The PDK used here is ASAP7 with modified .lib files: the timing, capacitance and power values were changed, while the .lef, .gds and wire RC files are unchanged. All results below are for the modified .lib, and differ from what the original PDK gives.

`config.mk`:
```
export PLATFORM = asap7
export DESIGN_NAME = hazard_ctrl
export DESIGN_NICKNAME = d
export VERILOG_FILES = /design/src/rtl/hazard_ctrl_pkg.sv /design/src/rtl/hazard_mdu_timer.sv /design/src/rtl/hazard_ctrl.sv
export SDC_FILE = /design/constraint.sdc
export NUM_CORES = 1
export LEC_CHECK = 0
export BC_NLDM_LIB_FILES = /design/modified/asap7sc7p5t_AO_RVT_FF_nldm_211120.lib /design/modified/asap7sc7p5t_INVBUF_RVT_FF_nldm_220122.lib /design/modified/asap7sc7p5t_OA_RVT_FF_nldm_211120.lib /design/modified/asap7sc7p5t_SIMPLE_RVT_FF_nldm_211120.lib /design/modified/asap7sc7p5t_SEQ_RVT_FF_nldm_220123.lib
export CAP_MARGIN = 20
export CORE_AREA = 1.2 1.2 6.4 6.6
export CORNER = BC
export CTS_CLUSTER_SIZE = 30
export DETAILED_ROUTE_END_ITERATION = 16
export DIE_AREA = 0 0 7.6 7.8
export DONT_BUFFER_PORTS = 1
export PLACE_DENSITY = 0.51
export RECOVER_POWER = 25
export SLEW_MARGIN = 20
export SYNTH_ARGS = -nofsm -noshare
export SYNTH_HDL_FRONTEND = slang
export SYNTH_SLANG_ARGS = --single-unit
```
`constraint.sdc`:
```
# times in ps, capacitances in fF
create_clock -name clk -period 290 [get_ports clk]
set_input_delay 58 -clock clk [delete_from_list [all_inputs] [get_ports clk]]
set_output_delay 58 -clock clk [all_outputs]
set_load 5 [all_outputs]
```
`src/rtl/hazard_ctrl_pkg.sv`:
```
// Shared definitions for the pipeline hazard sequencer and the mul/div unit.
// Holds the MDU state encoding, the hard-wired zero register index and the
// default MDU latency / countdown width used by both sides.
package hazard_ctrl_pkg;

  // MDU occupancy state
  typedef enum logic {
    ST_IDLE = 1'b0,
    ST_BUSY = 1'b1
  } mdu_state_t;

  // $zero never creates a load-use dependency
  localparam logic [4:0] REG_ZERO = 5'd0;

  // Issue-to-HI/LO-valid latency of the mul/div unit, and a countdown wide enough for it
  localparam int unsigned MDU_LAT_DEF = 32;
  localparam int unsigned CNT_W_DEF   = 6;

endpackage

```
`src/rtl/hazard_mdu_timer.sv`:
```
// MDU occupancy timer: tracks how long a mult/div stays in flight.
// A load in IDLE starts a countdown of MDU_LAT-1 busy cycles; HI/LO are
// readable in the first cycle the timer is back in IDLE. Loads while busy
// are ignored (the caller never issues while busy).
// Ports:
//   clk    in  core clock, rising edge
//   rst_n  in  synchronous reset, active-low
//   load   in  mult/div accepted this cycle
//   busy   out countdown active (registered state)
module hazard_mdu_timer
  import hazard_ctrl_pkg::*;
#(
  parameter int unsigned MDU_LAT = MDU_LAT_DEF,
  parameter int unsigned CNT_W   = CNT_W_DEF
) (
  input  logic clk,
  input  logic rst_n,
  input  logic load,
  output logic busy
);

  localparam logic [CNT_W-1:0] LOAD_VAL = CNT_W'(MDU_LAT - 1);
  localparam logic [CNT_W-1:0] LAST_VAL = CNT_W'(1);

  mdu_state_t       state;
  mdu_state_t       state_nxt;
  logic [CNT_W-1:0] count;
  logic [CNT_W-1:0] count_nxt;

  // State and countdown registers
  always_ff @(posedge clk) begin
    if (!rst_n) begin
      state <= ST_IDLE;
      count <= '0;
    end else begin
      state <= state_nxt;
      count <= count_nxt;
    end
  end

  // Next-state: load on issue, count down while busy, release after the last busy cycle
  always_comb begin
    state_nxt = state;
    count_nxt = count;
    case (state)
      ST_IDLE: begin
        if (load) begin
          state_nxt = ST_BUSY;
          count_nxt = LOAD_VAL;
        end
      end
      ST_BUSY: begin
        count_nxt = count - CNT_W'(1);
        if (count == LAST_VAL) begin
          state_nxt = ST_IDLE;
        end
      end
    endcase
  end

  assign busy = (state == ST_BUSY);

endmodule

```
`src/rtl/hazard_ctrl.sv`:
```
// Pipeline sequencer for the 5-stage MIPS core.
// Detects load-use and HI/LO hazards in ID, applies taken-branch flushes
// resolved in MEM, and tracks mult/div occupancy through hazard_mdu_timer.
// Stall/flush strobes are combinational from MDU state and inputs so they
// act in the same cycle.
// Optional build macro HAZARD_PERF_EN adds perf_stall_cnt / perf_flush_cnt.
// Ports:
//   clk, rst_n                 clock, synchronous active-low reset
//   id_rs, id_rt               source fields of the ID instruction
//   id_uses_rs, id_uses_rt     ID instruction reads rs / rt
//   id_uses_hilo               ID instruction is mfhi/mflo
//   id_mdu_start               ID instruction is mult/div
//   ex_memread, ex_rt          load in EX and its destination
//   mem_br_taken               branch in MEM resolved taken
//   pc_write, ifid_write       PC / IF-ID update enables
//   ifid_flush, idex_flush,
//   exmem_flush                per-stage bubble strobes
//   mdu_busy                   MDU countdown active
//   mdu_issue                  mult/div accepted this cycle
//   perf_stall_cnt/flush_cnt   (HAZARD_PERF_EN) stall and flush cycle counters
module hazard_ctrl
  import hazard_ctrl_pkg::*;
#(
  parameter int unsigned MDU_LAT = MDU_LAT_DEF,
  parameter int unsigned CNT_W   = CNT_W_DEF
) (
  input  logic        clk,
  input  logic        rst_n,
  input  logic [4:0]  id_rs,
  input  logic [4:0]  id_rt,
  input  logic        id_uses_rs,
  input  logic        id_uses_rt,
  input  logic        id_uses_hilo,
  input  logic        id_mdu_start,
  input  logic        ex_memread,
  input  logic [4:0]  ex_rt,
  input  logic        mem_br_taken,
  output logic        pc_write,
  output logic        ifid_write,
  output logic        ifid_flush,
  output logic        idex_flush,
  output logic        exmem_flush,
  output logic        mdu_busy,
  output logic        mdu_issue
`ifdef HAZARD_PERF_EN
  ,
  output logic [31:0] perf_stall_cnt,
  output logic [31:0] perf_flush_cnt
`endif
);

  logic load_use;
  logic hilo_haz;
  logic stall;

  // Load in EX whose destination feeds a source actually read in ID
  assign load_use = ex_memread && (ex_rt != REG_ZERO) &&
                    ((id_uses_rs && (id_rs == ex_rt)) ||
                     (id_uses_rt && (id_rt == ex_rt)));

  // HI/LO readers and further mult/div wait for the running operation
  assign hilo_haz = mdu_busy && (id_uses_hilo || id_mdu_start);
  assign stall    = load_use || hilo_haz;

  // A flushed ID instruction cannot stall or start the MDU
  assign mdu_issue = id_mdu_start && !stall && !mem_br_taken;

  // Pipeline-register controls; taken branch overrides any stall
  always_comb begin
    pc_write    = 1'b1;
    ifid_write  = 1'b1;
    ifid_flush  = 1'b0;
    idex_flush  = 1'b0;
    exmem_flush = 1'b0;
    if (mem_br_taken) begin
      ifid_flush  = 1'b1;
      idex_flush  = 1'b1;
      exmem_flush = 1'b1;
    end else if (stall) begin
      pc_write   = 1'b0;
      ifid_write = 1'b0;
      idex_flush = 1'b1;
    end
  end

  hazard_mdu_timer #(
    .MDU_LAT (MDU_LAT),
    .CNT_W   (CNT_W)
  ) u_mdu_timer (
    .clk   (clk),
    .rst_n (rst_n),
    .load  (mdu_issue),
    .busy  (mdu_busy)
  );

`ifdef HAZARD_PERF_EN
  // Free-running wrap-around event counters
  always_ff @(posedge clk) begin
    if (!rst_n) begin
      perf_stall_cnt <= '0;
      perf_flush_cnt <= '0;
    end else begin
      if (stall && !mem_br_taken) begin
        perf_stall_cnt <= perf_stall_cnt + 32'(1);
      end
      if (mem_br_taken) begin
        perf_flush_cnt <= perf_flush_cnt + 32'(1);
      end
    end
  end
`endif

endmodule

```
`asap7_excerpts/config.mk`:
```
# Some lines of asap7/config.mk
# The design's config.mk overrides what is set with ?=.
export DONT_USE_CELLS          = *x1p*_ASAP7* *xp*_ASAP7*
export DONT_USE_CELLS          += SDF* ICG*
export IO_PLACER_H             ?= M4
export IO_PLACER_V             ?= M5
export MIN_ROUTING_LAYER       ?= M2
export MIN_CLK_ROUTING_LAYER   ?= M4
export MAX_ROUTING_LAYER       ?= M7
```
`asap7_excerpts/tech.lef`:
```
# Some lines of asap7/lef/asap7_tech_1x_201209.lef
LAYER M1
  TYPE ROUTING ;
  DIRECTION VERTICAL ;
  PITCH 0.036 ;
  WIDTH 0.018 ;
END M1
LAYER M2
  TYPE ROUTING ;
  DIRECTION HORIZONTAL ;
  WIDTH 0.018 ;
  PITCH 0.045 0.036 ;
END M2
LAYER M3
  TYPE ROUTING ;
  DIRECTION VERTICAL ;
  PITCH 0.036 ;
  WIDTH 0.018 ;
END M3
LAYER M4
  TYPE ROUTING ;
  DIRECTION HORIZONTAL ;
  PITCH 0.048 ;
  WIDTH 0.024 ;
END M4
LAYER M5
  TYPE ROUTING ;
  DIRECTION VERTICAL ;
  PITCH 0.048 ;
  WIDTH 0.024 ;
END M5
LAYER M6
  TYPE ROUTING ;
  DIRECTION HORIZONTAL ;
  PITCH 0.064 ;
  WIDTH 0.032 ;
END M6
LAYER M7
  TYPE ROUTING ;
  DIRECTION VERTICAL ;
  PITCH 0.064 ;
  WIDTH 0.032 ;
  TYPE ROUTING ;
  DIRECTION VERTICAL ;
END M7
# Some lines of asap7/lef/asap7sc7p5t_28_R_1x_220121a.lef
SITE asap7sc7p5t
  CLASS CORE ;
  SIZE 0.054 BY 0.270 ;
END asap7sc7p5t
```
`asap7_excerpts/setRC.tcl`:
```
# Some lines of asap7/setRC.tcl
# Resistance in kohm and capacitance in fF, per um of wire. Final timing uses extracted values instead.
set_layer_rc -layer M2 -resistance 4.62311E-02 -capacitance 1.84542E-01
set_layer_rc -layer M3 -resistance 3.63251E-02 -capacitance 1.53955E-01
set_layer_rc -layer M4 -resistance 2.03083E-02 -capacitance 1.89434E-01
set_layer_rc -layer M5 -resistance 1.93005E-02 -capacitance 1.71593E-01
set_layer_rc -layer M6 -resistance 1.18619E-02 -capacitance 1.76146E-01
set_layer_rc -layer M7 -resistance 1.25311E-02 -capacitance 1.47030E-01
set_wire_rc -signal -resistance 3.23151E-02 -capacitance 1.73323E-01
set_wire_rc -clock -resistance 5.13971E-02 -capacitance 1.44549E-01
```
`asap7_excerpts/modified/cells.lib`:
```
/* modified .lib: these are not the original PDK's values */
/* An excerpt, not the whole library; the values are the modified ones that the flow read. Cells:
   for some kinds of gate, the type with the most total area after synthesis. Some cells of the
   worst setup path after synthesis are included. Delay tables are given for some arcs of that path,
   cut to the rows and columns near its slews and loads. Further tables are examples, with their
   first few index points only. All files have the units and conditions of the first. Other cells,
   attributes and tables are omitted. */
/* /design/modified/asap7sc7p5t_AO_RVT_FF_nldm_211120.lib (modified) */
library (asap7sc7p5t_AO_RVT_FF_nldm_211120) {
  delay_model : table_lookup;
  capacitive_load_unit (1,ff);
  leakage_power_unit : "1pW";
  time_unit : "1ps";
  voltage_unit : "1V";
  nom_voltage : 0.77;
  lu_table_template (delay_template_7x7_x1) {
    variable_1 : input_net_transition;
    variable_2 : total_output_net_capacitance;
  }
  cell (AO21x1_ASAP7_75t_R) {
    area : 0.08748;
    pin (Y) {
      direction : output;
      function : "(A1 * A2) + (B)";
      max_capacitance : 46.08;
      timing () {
        related_pin : "A1";
        timing_sense : positive_unate;
        timing_type : combinational;
        cell_fall (delay_template_7x7_x1) {
          index_1 ("10, 20, 40");
          index_2 ("2.88, 5.76, 11.52");
          values ( \
            "15.4213, 20.3408, 29.8614", \
            "17.4813, 22.4046, 31.9324", \
            "20.5817, 25.5843, 35.1447" \
          );
        }
      }
    }
    pin (A1) {
      direction : input;
      capacitance : 0.496006;
      rise_capacitance : 0.496006;
      fall_capacitance : 0.489278;
    }
    pin (A2) {
      direction : input;
      capacitance : 0.507338;
      rise_capacitance : 0.507338;
      fall_capacitance : 0.507201;
    }
    pin (B) {
      direction : input;
      capacitance : 0.50757;
      rise_capacitance : 0.501454;
      fall_capacitance : 0.50757;
    }
  }
  cell (AOI21x1_ASAP7_75t_R) {
    area : 0.11664;
    leakage_power () {
      value : 60.5944;
    }
    pin (Y) {
      direction : output;
      function : "(!A1 * !B) + (!A2 * !B)";
      max_capacitance : 23.04;
    }
    pin (A1) {
      direction : input;
      capacitance : 0.991832;
      rise_capacitance : 0.978624;
      fall_capacitance : 0.991832;
    }
    pin (A2) {
      direction : input;
      capacitance : 0.871816;
      rise_capacitance : 0.871072;
      fall_capacitance : 0.871816;
    }
    pin (B) {
      direction : input;
      capacitance : 0.993296;
      rise_capacitance : 0.993296;
      fall_capacitance : 0.991304;
    }
  }
}
/* /design/modified/asap7sc7p5t_INVBUF_RVT_FF_nldm_220122.lib (modified) */
library (asap7sc7p5t_INVBUF_RVT_FF_nldm_211120) {
  lu_table_template (delay_template_7x7_x1) {
    variable_1 : input_net_transition;
    variable_2 : total_output_net_capacitance;
  }
  cell (BUFx2_ASAP7_75t_R) {
    area : 0.0729;
    leakage_power () {
      value : 126.989;
    }
    pin (Y) {
      direction : output;
      function : "A";
      max_capacitance : 92.16;
      timing () {
        related_pin : "A";
        timing_sense : positive_unate;
        timing_type : combinational;
        cell_fall (delay_template_7x7_x1) {
          index_1 ("20, 40");
          index_2 ("2.88, 5.76");
          values ( \
            "25.4743, 30.2104", \
            "31.5791, 36.4768" \
          );
        }
      }
    }
    pin (A) {
      direction : input;
      capacitance : 0.507797;
      rise_capacitance : 0.507797;
      fall_capacitance : 0.507501;
    }
  }
  cell (INVx1_ASAP7_75t_R) {
    area : 0.04374;
    leakage_power () {
      value : 39.7918;
    }
    pin (Y) {
      direction : output;
      function : "!A";
      max_capacitance : 46.08;
      timing () {
        related_pin : "A";
        timing_sense : negative_unate;
        timing_type : combinational;
        cell_rise (delay_template_7x7_x1) {
          index_1 ("5, 10");
          index_2 ("0.72, 1.44, 2.88");
          values ( \
            "4.47881, 6.18182, 9.51658", \
            "5.75337, 7.632, 10.9517" \
          );
        }
      }
    }
    pin (A) {
      direction : input;
      capacitance : 0.594833;
      rise_capacitance : 0.5948;
      fall_capacitance : 0.594833;
    }
  }
}
/* /design/modified/asap7sc7p5t_OA_RVT_FF_nldm_211120.lib (modified) */
library (asap7sc7p5t_OA_RVT_FF_nldm_211120) {
  lu_table_template (delay_template_7x7_x1) {
    variable_1 : input_net_transition;
    variable_2 : total_output_net_capacitance;
  }
  cell (OAI21x1_ASAP7_75t_R) {
    area : 0.11664;
    leakage_power () {
      value : 81.5014;
    }
    pin (Y) {
      direction : output;
      function : "(!A1 * !A2) + (!B)";
      max_capacitance : 46.08;
      timing () {
        related_pin : "A1";
        timing_sense : negative_unate;
        timing_type : combinational;
        cell_fall (delay_template_7x7_x1) {
          index_1 ("5, 10, 20");
          index_2 ("1.44, 2.88");
          values ( \
            "7.80614, 10.9668", \
            "8.77754, 12.0087", \
            "10.1534, 13.836" \
          );
        }
      }
    }
    pin (A1) {
      direction : input;
      capacitance : 1.27639;
      rise_capacitance : 1.27639;
      fall_capacitance : 1.26167;
    }
    pin (A2) {
      direction : input;
      capacitance : 1.11129;
      rise_capacitance : 1.10994;
      fall_capacitance : 1.11129;
    }
    pin (B) {
      direction : input;
      capacitance : 1.42026;
      rise_capacitance : 1.41962;
      fall_capacitance : 1.42026;
    }
  }
}
/* /design/modified/asap7sc7p5t_SIMPLE_RVT_FF_nldm_211120.lib (modified) */
library (asap7sc7p5t_SIMPLE_RVT_FF_nldm_250407) {
  lu_table_template (delay_template_7x7) {
    variable_1 : input_net_transition;
    variable_2 : total_output_net_capacitance;
  }
  power_lut_template (power_template_7x7) {
    variable_1 : input_transition_time;
    variable_2 : total_output_net_capacitance;
  }
  cell (AND3x1_ASAP7_75t_R) {
    area : 0.08748;
    pin (Y) {
      direction : output;
      function : "(A * B * C)";
      max_capacitance : 46.08;
      timing () {
        related_pin : "B";
        timing_sense : positive_unate;
        timing_type : combinational;
        cell_rise (delay_template_7x7) {
          index_1 ("5, 10");
          index_2 ("1.44, 2.88");
          values ( \
            "18.0206, 22.1581", \
            "18.8935, 23.0351" \
          );
        }
      }
    }
    pin (A) {
      direction : input;
      capacitance : 0.529191;
      rise_capacitance : 0.528462;
      fall_capacitance : 0.529191;
    }
    pin (B) {
      direction : input;
      capacitance : 0.496082;
      rise_capacitance : 0.496082;
      fall_capacitance : 0.487034;
    }
    pin (C) {
      direction : input;
      capacitance : 0.522788;
      rise_capacitance : 0.522788;
      fall_capacitance : 0.513117;
    }
  }
  cell (AND4x1_ASAP7_75t_R) {
    area : 0.10206;
    cell_leakage_power : 40.7688;
    leakage_power () {
      value : 40.7688;
    }
    pin (Y) {
      direction : output;
      function : "(A * B * C * D)";
      max_capacitance : 46.08;
      internal_power () {
        related_pin : "D";
        rise_power (power_template_7x7) {
          index_1 ("5, 10");
          index_2 ("0.72, 1.44");
          values ( \
            "0.447982, 0.456469", \
            "0.436469, 0.444792" \
          );
        }
      }
    }
    pin (A) {
      direction : input;
      capacitance : 0.532648;
      rise_capacitance : 0.531674;
      fall_capacitance : 0.532648;
    }
    pin (B) {
      direction : input;
      capacitance : 0.497226;
      rise_capacitance : 0.497226;
      fall_capacitance : 0.488686;
    }
    pin (C) {
      direction : input;
      capacitance : 0.49581;
      rise_capacitance : 0.49581;
      fall_capacitance : 0.486512;
    }
    pin (D) {
      direction : input;
      capacitance : 0.510345;
      rise_capacitance : 0.510345;
      fall_capacitance : 0.500457;
    }
  }
  cell (NAND2x1_ASAP7_75t_R) {
    area : 0.08748;
    cell_leakage_power : 100.771;
    leakage_power () {
      value : 100.771;
    }
    pin (Y) {
      direction : output;
      function : "(!A) + (!B)";
      max_capacitance : 46.08;
      timing () {
        related_pin : "A";
        timing_sense : negative_unate;
        timing_type : combinational;
        cell_rise (delay_template_7x7) {
          index_1 ("5, 10, 20");
          index_2 ("0.72, 1.44");
          values ( \
            "8.76308, 11.0256", \
            "10.6152, 12.8913", \
            "13.8926, 16.6007" \
          );
        }
      }
    }
    pin (A) {
      direction : input;
      capacitance : 0.938713;
      rise_capacitance : 0.938713;
      fall_capacitance : 0.90942;
    }
    pin (B) {
      direction : input;
      capacitance : 0.940078;
      rise_capacitance : 0.938678;
      fall_capacitance : 0.940078;
    }
  }
  cell (NOR2x1_ASAP7_75t_R) {
    area : 0.08748;
    cell_leakage_power : 34.8634;
    leakage_power () {
      value : 34.8634;
    }
    pin (Y) {
      direction : output;
      function : "(!A * !B)";
      max_capacitance : 46.08;
      timing () {
        related_pin : "A";
        timing_sense : negative_unate;
        timing_type : combinational;
        cell_rise (delay_template_7x7) {
          index_1 ("5, 10");
          index_2 ("0.72, 1.44");
          values ( \
            "5.83477, 7.45926", \
            "6.88282, 8.55916" \
          );
        }
      }
    }
    pin (A) {
      direction : input;
      capacitance : 1.03497;
      rise_capacitance : 1.00011;
      fall_capacitance : 1.03497;
    }
    pin (B) {
      direction : input;
      capacitance : 1.04898;
      rise_capacitance : 1.04898;
      fall_capacitance : 1.04712;
    }
  }
  cell (OR3x1_ASAP7_75t_R) {
    area : 0.08748;
    cell_leakage_power : 72.8067;
    leakage_power () {
      value : 72.8067;
    }
    pin (Y) {
      direction : output;
      function : "(A) + (B) + (C)";
      max_capacitance : 46.08;
      timing () {
        related_pin : "A";
        timing_sense : positive_unate;
        timing_type : combinational;
        cell_rise (delay_template_7x7) {
          index_1 ("5, 10, 20");
          index_2 ("0.72, 1.44, 2.88");
          values ( \
            "8.98698, 10.8595, 14.3692", \
            "10.253, 12.1279, 15.6443", \
            "11.9822, 13.8841, 17.4488" \
          );
        }
      }
    }
    pin (A) {
      direction : input;
      capacitance : 0.503345;
      rise_capacitance : 0.503345;
      fall_capacitance : 0.5024;
    }
    pin (B) {
      direction : input;
      capacitance : 0.472154;
      rise_capacitance : 0.463124;
      fall_capacitance : 0.472154;
    }
    pin (C) {
      direction : input;
      capacitance : 0.497626;
      rise_capacitance : 0.487536;
      fall_capacitance : 0.497626;
    }
  }
  cell (XNOR2x2_ASAP7_75t_R) {
    area : 0.16038;
    cell_leakage_power : 213.024;
    leakage_power () {
      value : 213.024;
    }
    pin (Y) {
      direction : output;
      function : "(A * B) + (!A * !B)";
      max_capacitance : 92.16;
      timing () {
        related_pin : "A";
        timing_sense : non_unate;
        timing_type : combinational;
        cell_rise (delay_template_7x7) {
          index_1 ("5, 10");
          index_2 ("1.44, 2.88");
          values ( \
            "15.3441, 17.022", \
            "16.1991, 17.881" \
          );
        }
      }
      internal_power () {
        related_pin : "B";
        rise_power (power_template_7x7) {
          index_1 ("5, 10");
          index_2 ("1.44, 2.88, 5.76");
          values ( \
            "2.40877, 2.44678, 2.47904", \
            "2.38576, 2.4215, 2.45573" \
          );
        }
      }
    }
    pin (A) {
      direction : input;
      capacitance : 0.974016;
      rise_capacitance : 0.968247;
      fall_capacitance : 0.974016;
    }
    pin (B) {
      direction : input;
      capacitance : 0.912906;
      rise_capacitance : 0.912906;
      fall_capacitance : 0.826395;
    }
  }
}
/* /design/modified/asap7sc7p5t_SEQ_RVT_FF_nldm_220123.lib (modified) */
library (asap7sc7p5t_SEQ_RVT_FF_nldm_220123) {
  lu_table_template (delay_template_7x7) {
    variable_1 : input_net_transition;
    variable_2 : total_output_net_capacitance;
  }
  power_lut_template (passive_power_template_7x1) {
    variable_1 : input_transition_time;
  }
  cell (DFFHQNx1_ASAP7_75t_R) {
    area : 0.2916;
    leakage_power () {
      value : 134.121;
    }
    pin (QN) {
      direction : output;
      function : "IQN";
      max_capacitance : 46.08;
      timing () {
        related_pin : "CLK";
        timing_sense : non_unate;
        timing_type : rising_edge;
        cell_rise (delay_template_7x7) {
          index_1 ("5, 10");
          index_2 ("0.72, 1.44, 2.88");
          values ( \
            "22.9533, 25.2186, 28.9224", \
            "24.0229, 26.2611, 29.9691" \
          );
        }
      }
    }
    pin (CLK) {
      direction : input;
      capacitance : 0.495909;
      rise_capacitance : 0.491577;
      fall_capacitance : 0.495909;
      internal_power () {
        when : "(!D * !QN)";
        fall_power (passive_power_template_7x1) {
          index_1 ("5, 10, 20");
          values ( \
            "1.01461, 1.00642, 0.999135" \
          );
        }
      }
    }
    pin (D) {
      direction : input;
      capacitance : 0.590282;
      rise_capacitance : 0.590282;
      fall_capacitance : 0.588293;
    }
    ff (IQN,IQNN) {
      clocked_on : "CLK";
      next_state : "!D";
    }
  }
}
```
# results with the modified .lib
## The excerpt's cells in the synthesized netlist

Instances and area:

| cell | number | total area (um^2) |
|---|---|---|
| DFFHQNx1 | 7 | 2.041 |
| XNOR2x2 | 10 | 1.604 |
| AND4x1 | 7 | 0.714 |
| OAI21x1 | 5 | 0.583 |
| AND3x1 | 5 | 0.437 |
| NOR2x1 | 5 | 0.437 |
| BUFx2 | 5 | 0.364 |
| NAND2x1 | 4 | 0.350 |
| OR3x1 | 4 | 0.350 |
| INVx1 | 7 | 0.306 |
| AOI21x1 | 2 | 0.233 |
| AO21x1 | 2 | 0.175 |
| types not in the excerpt (8) | 13 | 1.487 |
| all cells | 76 | 9.083 |

## Slew, load and delay along the worst setup path after synthesis

No wires, ideal clock.

| launch | value |
|---|---|
| path kind | input-to-output |
| arrival at the input port | 58.0 ps |

Arc by arc:

| cell | pins | edges | input transition (ps) | fanout | output load (fF) | cell delay (ps) | output arrival (ps) |
|---|---|---|---|---|---|---|---|
| XNOR2x2 | A -> Y | fall -> rise | 0.0 | 1 | 0.51 | 13.4 | 71.4 |
| AND4x1 | D -> Y | rise -> rise | 4.6 | 1 | 0.50 | 19.2 | 90.6 |
| AND3x1 | B -> Y | rise -> rise | 8.4 | 2 | 1.83 | 19.7 | 110.3 |
| OAI21x1 | A1 -> Y | rise -> fall | 14.3 | 3 | 2.15 | 11.1 | 121.4 |
| AO21x1 | A1 -> Y | fall -> fall | 15.9 | 2 | 5.51 | 21.1 | 142.5 |
| BUFx2 | A -> Y | fall -> fall | 21.1 | 1 | 5.00 | 29.3 | 171.8 |

| at the end point | value |
|---|---|
| arrival time | 171.8 ps |
| data required time | 232.0 ps |
| slack | 60.2 ps |

# results with the modified .lib
==> results.md <==
Clock network:
- The post-CTS setup buffer count is 0.
- Counting the buffers created by CTS gives 3.
- The clock passes through at most 2 buffers.
- Clock latency on the worst-skew pair, taken at its later pin, is ~34 ps.
- TritonCTS built the clock tree.
- The hold buffer count at cts is 0.
- In this run the clock root is driven by a BUFx2_ASAP7_75t_R.
- The post-cts sizing count is 0.
- The clock drives 7 sinks.
- The clock edge transition at the registers on the reported setup and hold paths is 14 ps.
- The depth of the CTS H-tree is 1.

Critical path:
- The worst setup path is of the primary input to output port kind.
- The start point of the critical path is ex_rt[4].
- STA classifies the critical path startpoint as a primary input.
- The endpoint type of the worst setup path is an output port.
- Traced cell by cell, the critical path runs through XNOR2x2 -> AND4x1 -> AND3x1 -> OAI21x1 -> AO21x1.
- In this run the critical register-to-register path is launched from u_mdu_timer.busy$_SDFF_PN0_.
- On the worst path, the slowest cell contributes a delay of 29 ps.
- The signal arrival time at the worst endpoint is about 150 ps.
- At the worst endpoint, the required time is approximately 230 ps.
- The slowest stage of the critical path belongs to the cell AO21x1_ASAP7_75t_R.
- Along the worst path, the maximum fanout reaches 3.

Die:
- The die boundary width is approximately 7.6 um.
- After floorplanning, the core was divided into 19 placement rows.
- The initial standard-cell utilization of the core is between 30% and 40%.
- The die is between 7 and 8 um tall.
- The die area is a little under 60 um^2.
- The standard cell core area is 26.3 um^2.
- The number of placed I/O pins is 30.

Global route:
- The number of global-route vias before repair is between 600 and 700.
- The wire length of the first global-routing pass is around 290 um.
- The total congestion overflow is 0.
- Entering global routing, the biggest net connects 12 pins.
- Across every metal layer, demand over resource in global routing totals 3.95%.

Route:
- Dividing the detail-routed wire length by the instance count gives 1.61 um.
- In this run the remaining antenna-violating nets after routing total 0.
- The via total after detailed routing is 633.
- After detailed routing, the number of remaining DRC violations is 0.
- After detailed routing, the number of vias per cell comes to approximately 5.7.
- The detailed router's first-iteration violation count is 7.
- The routed wire length is about 180 um.
- The pre-antenna-repair detailed-routing pass consisted of 2 iterations.

Outcome:
- The flow ran to the end, and the final reports show no timing, DRC or antenna violations.

Min path:
- The start point of the worst min-delay path is rst_n.
- The class of the tightest hold or removal check is primary input to flop.

Timing:
- In the finished design, the share of the clock period the worst path needs comes to between 70% and 80%.
- In this run the tightest slew margin relative to its limit is between 80 and 90%.
- The max-slew violation count is 0.
- Setup repair after global routing left no endpoint under its margin.
- For the final database, setup skew stands at about 1.3 ps.
- The hold violation count in the final report came to 0.
- Setup violations remaining at the end of the flow were counted as 0.
- The transition time at the pin with the least slew margin is around 47 ps.
- Static timing analysis puts the maximum clock frequency at roughly 4700 MHz.
- The setup TNS is 0 ps.
- The routed design could run at a clock period as short as between 200 and 250 ps.

Final layout:
- The final design utilization is ~38%.
- 0 antenna diodes ended up in the layout.
- The net count of the finished layout is 98.
- The number of filler instances in the final layout is 139.
- The leading cell type in the layout, fill and taps excluded is XNOR2x2_ASAP7_75t_R.
- The fraction of final layout cells sized beyond drive strength 1 is 28.4%.
- The area growth from synthesis to layout is 9.80%.
- Registers take 2.04 um^2.
- Summing all multi-input logic gate instances after layout gives between 6 and 7 um^2.
- In the layout the commonest cells are XNOR2x2_ASAP7_75t_R, INVx1_ASAP7_75t_R, AND4x1_ASAP7_75t_R, DFFHQNx1_ASAP7_75t_R.

Run:
- The tool flagged a number of max-cap violations equal to 0.

Synthesis:
- The total of flip-flops plus latches after synthesis is 7.
- The cell count after synthesis is 76.
- Synthesis produced a netlist with a net count of approximately 100.
- The count of unique library cells instantiated by Yosys is 20.
- The synthesized area per cell is about 0.12 um^2.
- The Yosys warning count is 1.
- The cell area after technology mapping is between 9 and 10 um^2.
- Summing the sequential cell areas from Yosys gives roughly 22% of the chip area.

Power and ir drop:
- Registers are responsible for 43.7% of the overall power.
- The peak supply drop is between 4 and 5 mV.
- The share of total power consumed by net switching is about a quarter.
- The fraction of power consumed by combinational cells is roughly 30%.
- Power spread over the standard cell area amounts to around 15000 nW/um^2.
- The power dissipated by switching net loads is ~35 uW.
- Internal power comes to between 100 and 150 uW.
- The power after layout is between 100 and 150 uW.
- The portion of total power attributed to the clock network is 26.2%.
- The leakage power figure is between 0.006 and 0.007 uW.

Placement:
- The half-perimeter wire length after placement is between 100 and 150 um.
- At the end of routability-driven placement, the weighted congestion stood at approximately 0.48.
- The count of input and output buffers is 0.
cell type report:
cell class                      count  share of cell area [%]
Tap cell                           38                    11.1
Clock buffer                        4                    2.92
Sequential cell                     7                    20.5
Inverter                            8                    3.65
Multi-Input combinational cell     55                    61.8
per-layer routing:
| layer | global-route usage (%) | wire, um | up-vias |
|---|---|---|---|
| M4 | 2.41 | 20 | 23 |
| M3 | 6.92 | 78 | 41 |
| M2 | 6.74 | 58 | 312 |
| M6 | 0 | 0 | 0 |
| M7 | 0 | 0 | - |
| M5 | 3.80 | 22 | 0 |
| M1 | - | - | 257 |
synthesized netlist by cell type:
master / instances / area share, %
OAI21x1_ASAP7_75t_R: 5 / 6.4
BUFx6f_ASAP7_75t_R: 1 / 1.6
AOI21x1_ASAP7_75t_R: 2 / 2.6
AOI221x1_ASAP7_75t_R: 1 / 2.2
AND4x1_ASAP7_75t_R: 7 / 7.9
OA21x2_ASAP7_75t_R: 2 / 2.2
OR4x1_ASAP7_75t_R: 3 / 3.4
NAND2x1_ASAP7_75t_R: 4 / 3.9
NAND3x1_ASAP7_75t_R: 1 / 1.8
DFFHQNx1_ASAP7_75t_R: 7 / 22
INVx1_ASAP7_75t_R: 7 / 3.4
OA211x2_ASAP7_75t_R: 2 / 2.6
BUFx2_ASAP7_75t_R: 5 / 4.0
OR3x1_ASAP7_75t_R: 4 / 3.9
AO21x1_ASAP7_75t_R: 2 / 1.9
AND2x2_ASAP7_75t_R: 2 / 1.9
NOR2x1_ASAP7_75t_R: 5 / 4.8
AND3x1_ASAP7_75t_R: 5 / 4.8
INVx2_ASAP7_75t_R: 1 / 0.64
XNOR2x2_ASAP7_75t_R: 10 / 18
power by group through the flow:
| stage | combinational [uW] | sequential (uW) | clock, uW |
|---|---|---|---|
| 5_1_grt | 46.7 | 65.5 | 40.6 |
| 4_1_cts | 45.0 | 65.0 | 39.1 |
| 3_5_place_dp | 45.0 | 66.6 | 0 |
| 3_3_place_gp | 44.8 | 66.5 | 0 |
| 2_1_floorplan | 48.8 | 63.4 | 0 |
| 6_report | 44.8 | 64.9 | 38.9 |
sequential cells by signal (all words and copies together) (netlist names):
name,flops
u_mdu_timer.busy,1
u_mdu_timer.count,6
critical path: cells and delay by family:
kind / cells / cell delay (ps)
xor gates and xnor gates: 1 / 14
AOI/OAI and AO/OA: 2 / 41
and+or+nand+nor: 2 / 40
cells by family (layout without fill, tap and decap cells):
group / after synthesis / after routing / synth area share, %
AO/OA/AOI/OAI: 14 / 14 / 18.0
AND/OR/NAND/NOR: 31 / 31 / 32.3
XOR/XNOR: 10 / 10 / 17.7
flip-flops: 7 / 7 / 22.5
buffers and inverters: 14 / 12 / 9.63
through the flow:
stage	setup slack (ps)	std cells	hold slack, ps	cell area [um^2]
2_1_floorplan	60.2	76	32.1	9.08
3_3_place_gp	79.0	108	34.6	9.68
3_5_place_dp	78.1	108	34.8	9.68
4_1_cts	78.0	112	23.3	9.97
5_1_grt	73.9	112	22.1	9.97
6_report	78.3	112	23.8	9.97
final timing paths:
path                                  endpoint  slack [ps]  depth (start not counted)
max reg2reg  u_mdu_timer.count[5]$_SDFFE_PN0P_         143                          3
max                                   pc_write          78                          5
min          u_mdu_timer.count[2]$_SDFFE_PN0P_          24                          1
min reg2reg  u_mdu_timer.count[4]$_SDFFE_PN0P_          35                          1
No activity file was read; power rests on OpenSTA's default activity.
